--- config.mk ---
export PLATFORM = ihp-sg13g2
export DESIGN_NAME = debug_unit_ctrl
export DESIGN_NICKNAME = d
export VERILOG_FILES = /design/src/rtl/debug_unit_ctrl.sv
export SDC_FILE = /design/constraint.sdc
export NUM_CORES = 1
export LEC_CHECK = 0
export ABC_AREA = 1
export BUFFER_PORTS_ARGS = -buffer_cell sg13g2_buf_2
export CAP_MARGIN = 20
export CORE_ASPECT_RATIO = 0.6
export CORE_MARGIN = 24
export CORE_UTILIZATION = 40
export CTS_CLUSTER_DIAMETER = 150
export DETAILED_ROUTE_END_ITERATION = 10
export GPL_TIMING_DRIVEN = 0
export PLACE_DENSITY_LB_ADDON = 0.1
export REMOVE_ABC_BUFFERS = 1
export SLEW_MARGIN = 20
export SYNTH_ARGS = -nofsm -noshare
export SYNTH_HDL_FRONTEND = slang
export SYNTH_SLANG_ARGS = --single-unit
--- constraint.sdc ---
create_clock -name i_clk -period 1.15 [get_ports i_clk]
set_input_delay 0.23 -clock i_clk [delete_from_list [all_inputs] [get_ports i_clk]]
set_output_delay 0.23 -clock i_clk [all_outputs]
set_load 0.005 [all_outputs]
--- src/rtl/debug_unit_ctrl.sv ---
// Host-side debug controller: decodes UART commands, loads instruction
// memory, steps or free-runs the pipeline, and dumps registers and data
// memory back over the UART transmitter.
module debug_unit_ctrl #(
    parameter int unsigned NB_REG      = 32,
    parameter int unsigned NB_BYTE     = 8,
    parameter int unsigned NB_ADDR     = 5,
    parameter int unsigned N_REGS      = 32,
    parameter int unsigned N_MEM_WORDS = 16,
    parameter int unsigned MAX_RUN     = 1024
) (
    input  logic               i_clk,
    input  logic               i_reset,
    input  logic [NB_BYTE-1:0] i_rx_data,
    input  logic               i_rx_valid,
    output logic [NB_BYTE-1:0] o_tx_data,
    output logic               o_tx_valid,
    input  logic               i_tx_ready,
    input  logic               i_halt,
    output logic               o_dunit_clk_en,
    output logic               o_dunit_reset_pc,
    output logic               o_dunit_w_mem,
    output logic [NB_REG-1:0]  o_dunit_addr,
    output logic [NB_REG-1:0]  o_dunit_data_if,
    input  logic [NB_REG-1:0]  i_dunit_reg,
    input  logic [NB_REG-1:0]  i_dunit_mem_data
);

    localparam logic [NB_BYTE-1:0] CmdLoad = NB_BYTE'(8'h4C);
    localparam logic [NB_BYTE-1:0] CmdStep = NB_BYTE'(8'h53);
    localparam logic [NB_BYTE-1:0] CmdRun  = NB_BYTE'(8'h43);
    localparam logic [NB_BYTE-1:0] CmdRpc  = NB_BYTE'(8'h52);
    localparam logic [NB_BYTE-1:0] AckByte = NB_BYTE'(8'h06);

    localparam int unsigned RunW  = $clog2(MAX_RUN + 1);
    localparam int unsigned DumpN = N_REGS + N_MEM_WORDS;
    localparam int unsigned DumpW = (DumpN > 1) ? $clog2(DumpN) : 1;
    localparam int unsigned BufW  = NB_REG - NB_BYTE;

    localparam logic [RunW-1:0]  RunMax   = RunW'(MAX_RUN);
    localparam logic [DumpW-1:0] DumpLast = DumpW'(DumpN - 1);
    localparam logic [DumpW-1:0] RegCount = DumpW'(N_REGS);

    typedef enum logic [3:0] {
        StIdle,
        StLoadCnt,
        StLoadByte,
        StRun,
        StStep,
        StRpc,
        StDumpSet,
        StDumpWait,
        StDumpTx,
        StAck
    } state_e;

    state_e              state_q, state_d;
    logic [NB_BYTE-1:0]  cnt_q, cnt_d;          // words to load
    logic [NB_BYTE-1:0]  idx_q, idx_d;          // word being loaded
    logic [1:0]          byte_q, byte_d;        // byte within the current word
    logic [BufW-1:0]     buf_q, buf_d;          // first three bytes of a load word
    logic                w_mem_q, w_mem_d;
    logic [NB_REG-1:0]   data_if_q, data_if_d;
    logic [NB_REG-1:0]   load_addr_q, load_addr_d;
    logic [RunW-1:0]     run_q, run_d;
    logic [DumpW-1:0]    dump_q, dump_d;        // dump word index, registers first
    logic [NB_REG-1:0]   shift_q, shift_d;      // word being serialised, MSB out

    logic [NB_REG-1:0]   load_word;
    logic                dump_is_reg;
    logic [NB_REG-1:0]   dump_addr;

    assign load_word   = {buf_q, i_rx_data};
    assign dump_is_reg = (dump_q < RegCount);

    // Address presented during a dump: register index, then data word index.
    always_comb begin
        dump_addr = '0;
        if (dump_is_reg) begin
            dump_addr = NB_REG'(NB_ADDR'(dump_q));
        end else begin
            dump_addr = NB_REG'(dump_q - RegCount);
        end
    end

    // State and datapath registers.
    always_ff @(posedge i_clk) begin
        if (i_reset) begin
            state_q     <= StIdle;
            cnt_q       <= '0;
            idx_q       <= '0;
            byte_q      <= '0;
            buf_q       <= '0;
            w_mem_q     <= 1'b0;
            data_if_q   <= '0;
            load_addr_q <= '0;
            run_q       <= '0;
            dump_q      <= '0;
            shift_q     <= '0;
        end else begin
            state_q     <= state_d;
            cnt_q       <= cnt_d;
            idx_q       <= idx_d;
            byte_q      <= byte_d;
            buf_q       <= buf_d;
            w_mem_q     <= w_mem_d;
            data_if_q   <= data_if_d;
            load_addr_q <= load_addr_d;
            run_q       <= run_d;
            dump_q      <= dump_d;
            shift_q     <= shift_d;
        end
    end

    // Next-state logic for the command FSM and its counters.
    always_comb begin
        state_d     = state_q;
        cnt_d       = cnt_q;
        idx_d       = idx_q;
        byte_d      = byte_q;
        buf_d       = buf_q;
        w_mem_d     = 1'b0;
        data_if_d   = data_if_q;
        load_addr_d = load_addr_q;
        run_d       = run_q;
        dump_d      = dump_q;
        shift_d     = shift_q;

        unique case (state_q)
            StIdle: begin
                if (i_rx_valid) begin
                    case (i_rx_data)
                        CmdLoad: state_d = StLoadCnt;
                        CmdStep: state_d = StStep;
                        CmdRun: begin
                            state_d = StRun;
                            run_d   = '0;
                        end
                        CmdRpc:  state_d = StRpc;
                        default: state_d = StIdle;
                    endcase
                end
            end
            StLoadCnt: begin
                if (i_rx_valid) begin
                    cnt_d   = i_rx_data;
                    idx_d   = '0;
                    byte_d  = '0;
                    state_d = (i_rx_data == '0) ? StAck : StLoadByte;
                end
            end
            StLoadByte: begin
                if (i_rx_valid) begin
                    buf_d  = load_word[BufW-1:0];
                    byte_d = byte_q + 2'd1;
                    if (byte_q == 2'd3) begin
                        // Word complete: one-cycle registered write strobe.
                        w_mem_d     = 1'b1;
                        data_if_d   = load_word;
                        load_addr_d = NB_REG'({idx_q, 2'b00});
                        idx_d       = idx_q + NB_BYTE'(1);
                        if (idx_q == cnt_q - NB_BYTE'(1)) begin
                            state_d = StAck;
                        end
                    end
                end
            end
            StRun: begin
                if (i_halt || (run_q >= RunMax)) begin
                    state_d = StDumpSet;
                    dump_d  = '0;
                end else begin
                    run_d = run_q + RunW'(1);
                end
            end
            StStep: begin
                state_d = StDumpSet;
                dump_d  = '0;
            end
            StRpc: begin
                state_d = StAck;
            end
            StDumpSet: begin
                state_d = StDumpWait;
            end
            StDumpWait: begin
                // Memory read data is valid one cycle after the address.
                shift_d = dump_is_reg ? i_dunit_reg : i_dunit_mem_data;
                byte_d  = '0;
                state_d = StDumpTx;
            end
            StDumpTx: begin
                if (i_tx_ready) begin
                    shift_d = shift_q << NB_BYTE;
                    byte_d  = byte_q + 2'd1;
                    if (byte_q == 2'd3) begin
                        if (dump_q == DumpLast) begin
                            state_d = StIdle;
                        end else begin
                            dump_d  = dump_q + DumpW'(1);
                            state_d = StDumpSet;
                        end
                    end
                end
            end
            StAck: begin
                if (i_tx_ready) begin
                    state_d = StIdle;
                end
            end
            default: state_d = StIdle;
        endcase
    end

    // Pipeline debug-port and transmitter outputs decoded from state.
    always_comb begin
        o_dunit_clk_en   = (state_q == StStep) ||
                           ((state_q == StRun) && !i_halt && (run_q < RunMax));
        // The final write strobe lands in ACK; keep the PC held for it too.
        o_dunit_reset_pc = (state_q == StLoadCnt) || (state_q == StLoadByte) ||
                           (state_q == StRpc) || w_mem_q;
        o_dunit_w_mem    = w_mem_q;
        o_dunit_data_if  = data_if_q;
        o_dunit_addr     = ((state_q == StDumpSet) || (state_q == StDumpWait)) ?
                           dump_addr : load_addr_q;
        o_tx_valid       = (state_q == StAck) || (state_q == StDumpTx);
        o_tx_data        = '0;
        if (state_q == StAck) begin
            o_tx_data = AckByte;
        end else if (state_q == StDumpTx) begin
            o_tx_data = shift_q[NB_REG-1 -: NB_BYTE];
        end
    end

endmodule

; ---- Yosys cells after proc, flatten, opt, wreduce, memory -nomap -nowiden
; Cells that the tools add are included.
[classes]
n_addsub = 6
n_lt_le_gt_ge = 3
n_eq_ne = 28
mux = 38
n_bitwise = 2
reduce_logical = 27
[op_table]
columns = op, count
row1 = 32-bit two-way mux, 4
row2 = 32-bit one-hot mux with 2 select lines, 1
row3 = 4-bit two-way mux, 10
row4 = 8-bit two-way mux, 5
row5 = 4-bit one-hot mux with 10 select lines, 1
row6 = 11-bit two-way mux, 3
row7 = 8-bit by 7-bit == test with 1-bit output (second input constant), 4
row8 = 6-bit two-way mux, 4
row9 = 2-bit inequality test (second input constant), 11
row10 = 11-bit one-hot mux with 2 select lines, 1
row11 = 6-bit one-hot mux with 3 select lines, 1
row12 = 4-bit by 3-bit == test with 1-bit output (second input constant), 4
row13 = 8-bit one-hot mux with 2 select lines, 1
row14 = 3-bit one-hot mux with 4 select lines, 1
row15 = 4-bit AND reduction, 3
row16 = 11-bit by 1-bit adder with 11-bit output (second input constant), 1
row17 = 11-bit >= comparator (second input constant), 1
row18 = 11-bit less-than comparator (second input constant), 1
row19 = 9-bit AND reduction, 1
row20 = 8-bit by 1-bit adder with 8-bit output (second input constant), 1
row21 = 4-bit by 2-bit == test with 1-bit output (second input constant), 2
row22 = 4-bit == test (second input constant), 2
row23 = 8-bit == test, 1
row24 = 8-bit logical NOT, 1
row25 = 25 further kinds, 39
[word_totals]
ff_bits = 136
inputBits = 77
out_inout_bits = 76
wordCells = 115

; ---- Longest topological paths before layout
[depth]
ltp_word = 6
ltp_mapped = 13
depth_no_buf = 13

; ---- Worst setup path after synthesis
; OpenSTA, ideal clock, no wires.
[synth_timing]
path_kind = flip-flop to flip-flop
startpoint = reg state_q[2]
endpoint = reg shift_q[24]
setup_time_ns = 0.123
arrival_time_ns = 1.090
required_ns = 1.027
path_slack_ns = -0.064
stages_incl_launch_ff = 11
path_buffers = 4
synth_period_minus_slack_ns = 1.214
cell_sequence = dfrbpq_1 -> nor2b_1 -> nand2_1 -> buf_4 -> nor2_1 -> buf_2 -> a21oi_1 -> buf_2 -> buf_4 -> o21ai_1 -> a21oi_1
[synth_via]
elab_chain_len = 3
[synth_lines]
columns = item, line
row1 = from (decl), 57  ; state_e state_q, state_d;
row2 = from (signal assigned), 89  ; state_q <= StIdle;
row3 = from (signal assigned), 101  ; state_q <= state_d;
row4 = 4-bit == test or 4-bit by 3-bit == test with 1-bit output (tied branches), 129  ; unique case (state_q)
row5 = 2-bit inequality test (no source line) or 2-bit nonzero test (tied branches), --
row6 = 2-bit AND reduction (no source line), --
row7 = to (signal assigned), 111  ; shift_q <= shift_d;
row8 = to (decl), 67  ; logic [NB_REG-1:0] shift_q, shift_d;
; Several ways; a longest one is shown, not always the timed one.
; A chain may end at the register's enable or synchronous reset.

; ---- Worst setup path after layout
[layout_timing]
startpoint = reg state_q[1]
endpoint = reg dump_q[5]
[layout_via]
elab_chain_len = 3
[layout_lines]
columns = item, line
row1 = "4-bit == test, or another cell as far along", 129
row2 = 2-bit inequality test (no source line) or 3-bit nonzero test (tied branches), --
row3 = 5-bit AND reduction (no source line), --
row4 = to (signal assigned), 110  ; dump_q <= dump_d;
row5 = to (decl), 66  ; logic [DumpW-1:0] dump_q, dump_d;
; Several ways; a longest one is shown, not always the timed one.

==> summary.md <==
| Metric | Value |
|---|---|
| Ratio of cells with drive above 1 in the final layout | `30.5%` |
| Die height | `187 µm` |
| Status | `finished with violations` |
| Layout area overhead | `51.4%` |
| Avg WL per Cell | `23.7 µm` |
| Cells after synthesis | `880` |
| Fraction of synthesized area in multiplexers | `0.141%` |
| Xor/xnor cell area share of the yosys netlist | `1.13%` |
| Residual DRC count | `0` |
| Tot GR Track Use | `7.67%` |
| Clk_skew | `0.00950 ns` |
| Tap cell count | `0` |
| Crit path DAT | `1.89 ns` |
| # port buffers | `130` |
| Worst setup EP type | `flop` |
| Num CTS Buffers | `49` |
| Initial antenna violation count | `0` |
| Tcrit/Tclk final | `144%` |
| CP Class | `reg -> reg` |
| Failing checks | `max-fanout violations, negative setup slack` |
| Fmax | `606 MHz` |
| Area post-placement | `15200 µm²` |
| Vias | `6658` |
| Final HPWL DP | `22700 µm` |
| CTS tree | `done` |
| Distinct cells, synth | `30` |
| Placer Congestion | `0.491` |
| Yosys Warn Count | `1` |
| RSZ-0062 raised after global routing | `yes` |
| Global route overflow | `0` |
| Mean Syn Cell Area | `14.6 µm²` |
| Vias in the first global route | `6967` |
| Max VDD drop | `11.8 mV` |
| Vias/cell | `5.06` |
| Clock root buffer | `buf_8` |
| Setup_tns | `-38.30 ns` |
| Post-CTS Hold Buffers | `0` |
| Fillers | `1639` |
| Register area | `6670 µm²` |
| Worst path required time | `1.39 ns` |
| Sink Count | `136` |
| Post-synthesis sequential area ratio | `51.7%` |
| Final #Nets | `1387` |
| Compound-gate portion of the synthesized area | `19.3%` |
| Max transition margin | `91.3%` |
| Final setup viols | `128` |
| Initial Util | `40.9%` |
| Site Rows | `36` |
| Max-cap violations | `0` |
| Placeable core area | `31500 µm²` |
| DR pass1 iterations | `4` |
| Metal3 Use GR | `12.8%` |
| H-tree levels | `5` |
| Final setup margin | `-0.501 ns` |
| Worst-margin pin slew | `0.217 ns` |
| Worst hold slack | `0.0610 ns` |
| Grt peak-use layer | `Metal2` |
| Slew Viols, Final | `0` |
| ANT nets after route | `0` |
| Top Ports | `153` |
| First-pass GRT wire length | `46700 µm` |
| Post-layout util | `62.0%` |
| Worst setup SP type | `flop` |
| PD cells | `812 nW/µm²` |
| Count of final hold-check violations | `0` |
| DR iter-0 viols | `261` |
| Crit-path max FO | `7` |
| Multi-input logic area | `5400 µm²` |
| Maximum clock path buffer count | `3` |
| Final instance area | `19500 µm²` |
| Main combinational cell family by area after synthesis | `compound AO/OA/AOI/OAI gates` |
| Clock Latency Late Sink | `0.37 ns` |
| Type of the most critical hold path | `in -> reg` |
| Post-Syn Area | `12900 µm²` |
| Die Area | `52300 µm²` |
| Pre-CTS WS | `-1.86 ns` |
| Most frequent cells in the layout | `154 x buf_2, 136 x tiehi, 131 x dfrbpq_1` |
| Post-Route WL | `31100 µm` |
| Leakage power | `0.904 µW` |
| GR Util Metal2 | `18.6%` |
| Die Wd | `280 µm` |
| Simple-Gate Fraction of Synth Area | `18.3%` |
| Max-fanout violation count | `1` |
| Metal4 usage | `0%` |
| Commonest non-fill, non-tap cell in the layout | `buf_2` |
| Largest net degree at the start of global routing | `17` |
| # diodes | `0` |
| Crit path time final | `1.65 ns` |
| Number of synthesized register bits | `136` |
| Clock slew at reported path FFs | `0.02 ns` |
[per-layer routing]
metal | share of wire (%) | wire, µm
Metal2 | 55 | 17100
Metal4 | 1.3 | 397
Metal5 | 0 | 0
Metal3 | 44 | 13600
[layout make-up]
| class | count | area share, % |
|---|---|---|
| inverter | 107 | 3.58 |
| clock inverter | 8 | 0.223 |
| multi-input combinational | 560 | 27.7 |
| timing repair buffer | 298 | 20.7 |
| sequential | 136 | 34.2 |
| clock buffer | 49 | 7.71 |
| tie | 158 | 5.88 |
[synth_stat cells]
cell	instances	area [µm²]
buf_1	61	443
buf_8	1	23.6
buf_4	3	43.5
o21ai_1	127	1150
mux2_1	1	18.1
dfrbpq_1	136	6660
xor2_1	1	14.5
xnor2_1	9	131
nor2_1	45	327
a21oi_1	147	1330
nand2_1	76	552
inv_1	101	550
nand2_2	7	76.2
nor3_2	3	49.0
nor2b_2	3	38.1
inv_4	3	32.7
nand3_1	36	327
nor3_1	29	263
and3_1	1	12.7
nand2b_1	12	109
and2_1	2	18.1
nor2_2	9	98.0
inv_2	3	21.8
nand4_1	3	32.7
buf_2	10	90.7
nor2b_1	44	399
nor4_1	2	21.8
tielo	1	7.26
nand3b_1	3	38.1
tiehi	1	7.26
[worst max-delay path, stage by stage, from the launching register on]
cell and delay, ns:
dfrbpq_2 0.20, buf_8 0.08, nor2_2 0.05, nand2_2 0.07, nor2_2 0.09, buf_8 0.10
buf_16 0.07, buf_16 0.07, inv_16 0.03, nor2_2 0.07, nand3b_1 0.13, nand3_1 0.10
nand2_2 0.16, buf_1 0.12, inv_2 0.04, nand3_1 0.08, a21oi_1 0.08
[final timing paths]
path | start | endpoint | slack [ns] | depth (start not counted)
setup reg to reg | state_q[1] | dump_q[5] | -0.50 | 16
setup / recovery | state_q[1] | dump_q[5] | -0.50 | 16
hold reg to reg | shift_q[23] | shift_q[23] | 0.28 | 2
hold / removal | i_reset | dump_q[5] | 0.06 | 2
[through the flow]
stage | total power [µW] | instances
after global placement | 8770 | 1091
after CTS | 15400 | 1283
after global routing | 16400 | 1316
after detailed placement | 8860 | 1170
final | 15900 | 1316
after floorplan | 8260 | 961
[where the power goes]
part / total [µW] / switching (µW) / internal, µW
clock: 5890 / 1760 / 4140
combinational: 2870 / 1460 / 1410
sequential: 7090 / 152 / 6930
[logic make-up (layout without fill, tap and decap cells)]
logic type / Yosys count / count (layout)
mux: 1 / 1
flops: 136 / 136
buf+inv: 182 / 462
simple gates: 275 / 275
xor+xnor: 10 / 10
other cells: 2 / 158
compound gates: 274 / 274
[flip-flops by register name, summed over array words and instances (netlist names)]
signal           cells
o_dunit_w_mem        1
idx_q                8
run_q               11
shift_q             32
buf_q               24
byte_q               2
load_addr_q          8
state_q              4
o_dunit_data_if     32
dump_q               6
cnt_q                8
[timing repair]
item	4_1_cts	5_1_grt
endpoints found under the setup margin	156	153
pin swaps	29	59
setup buffers	76	44
resized for setup	205	129
Power figures use the tool's default switching activity.
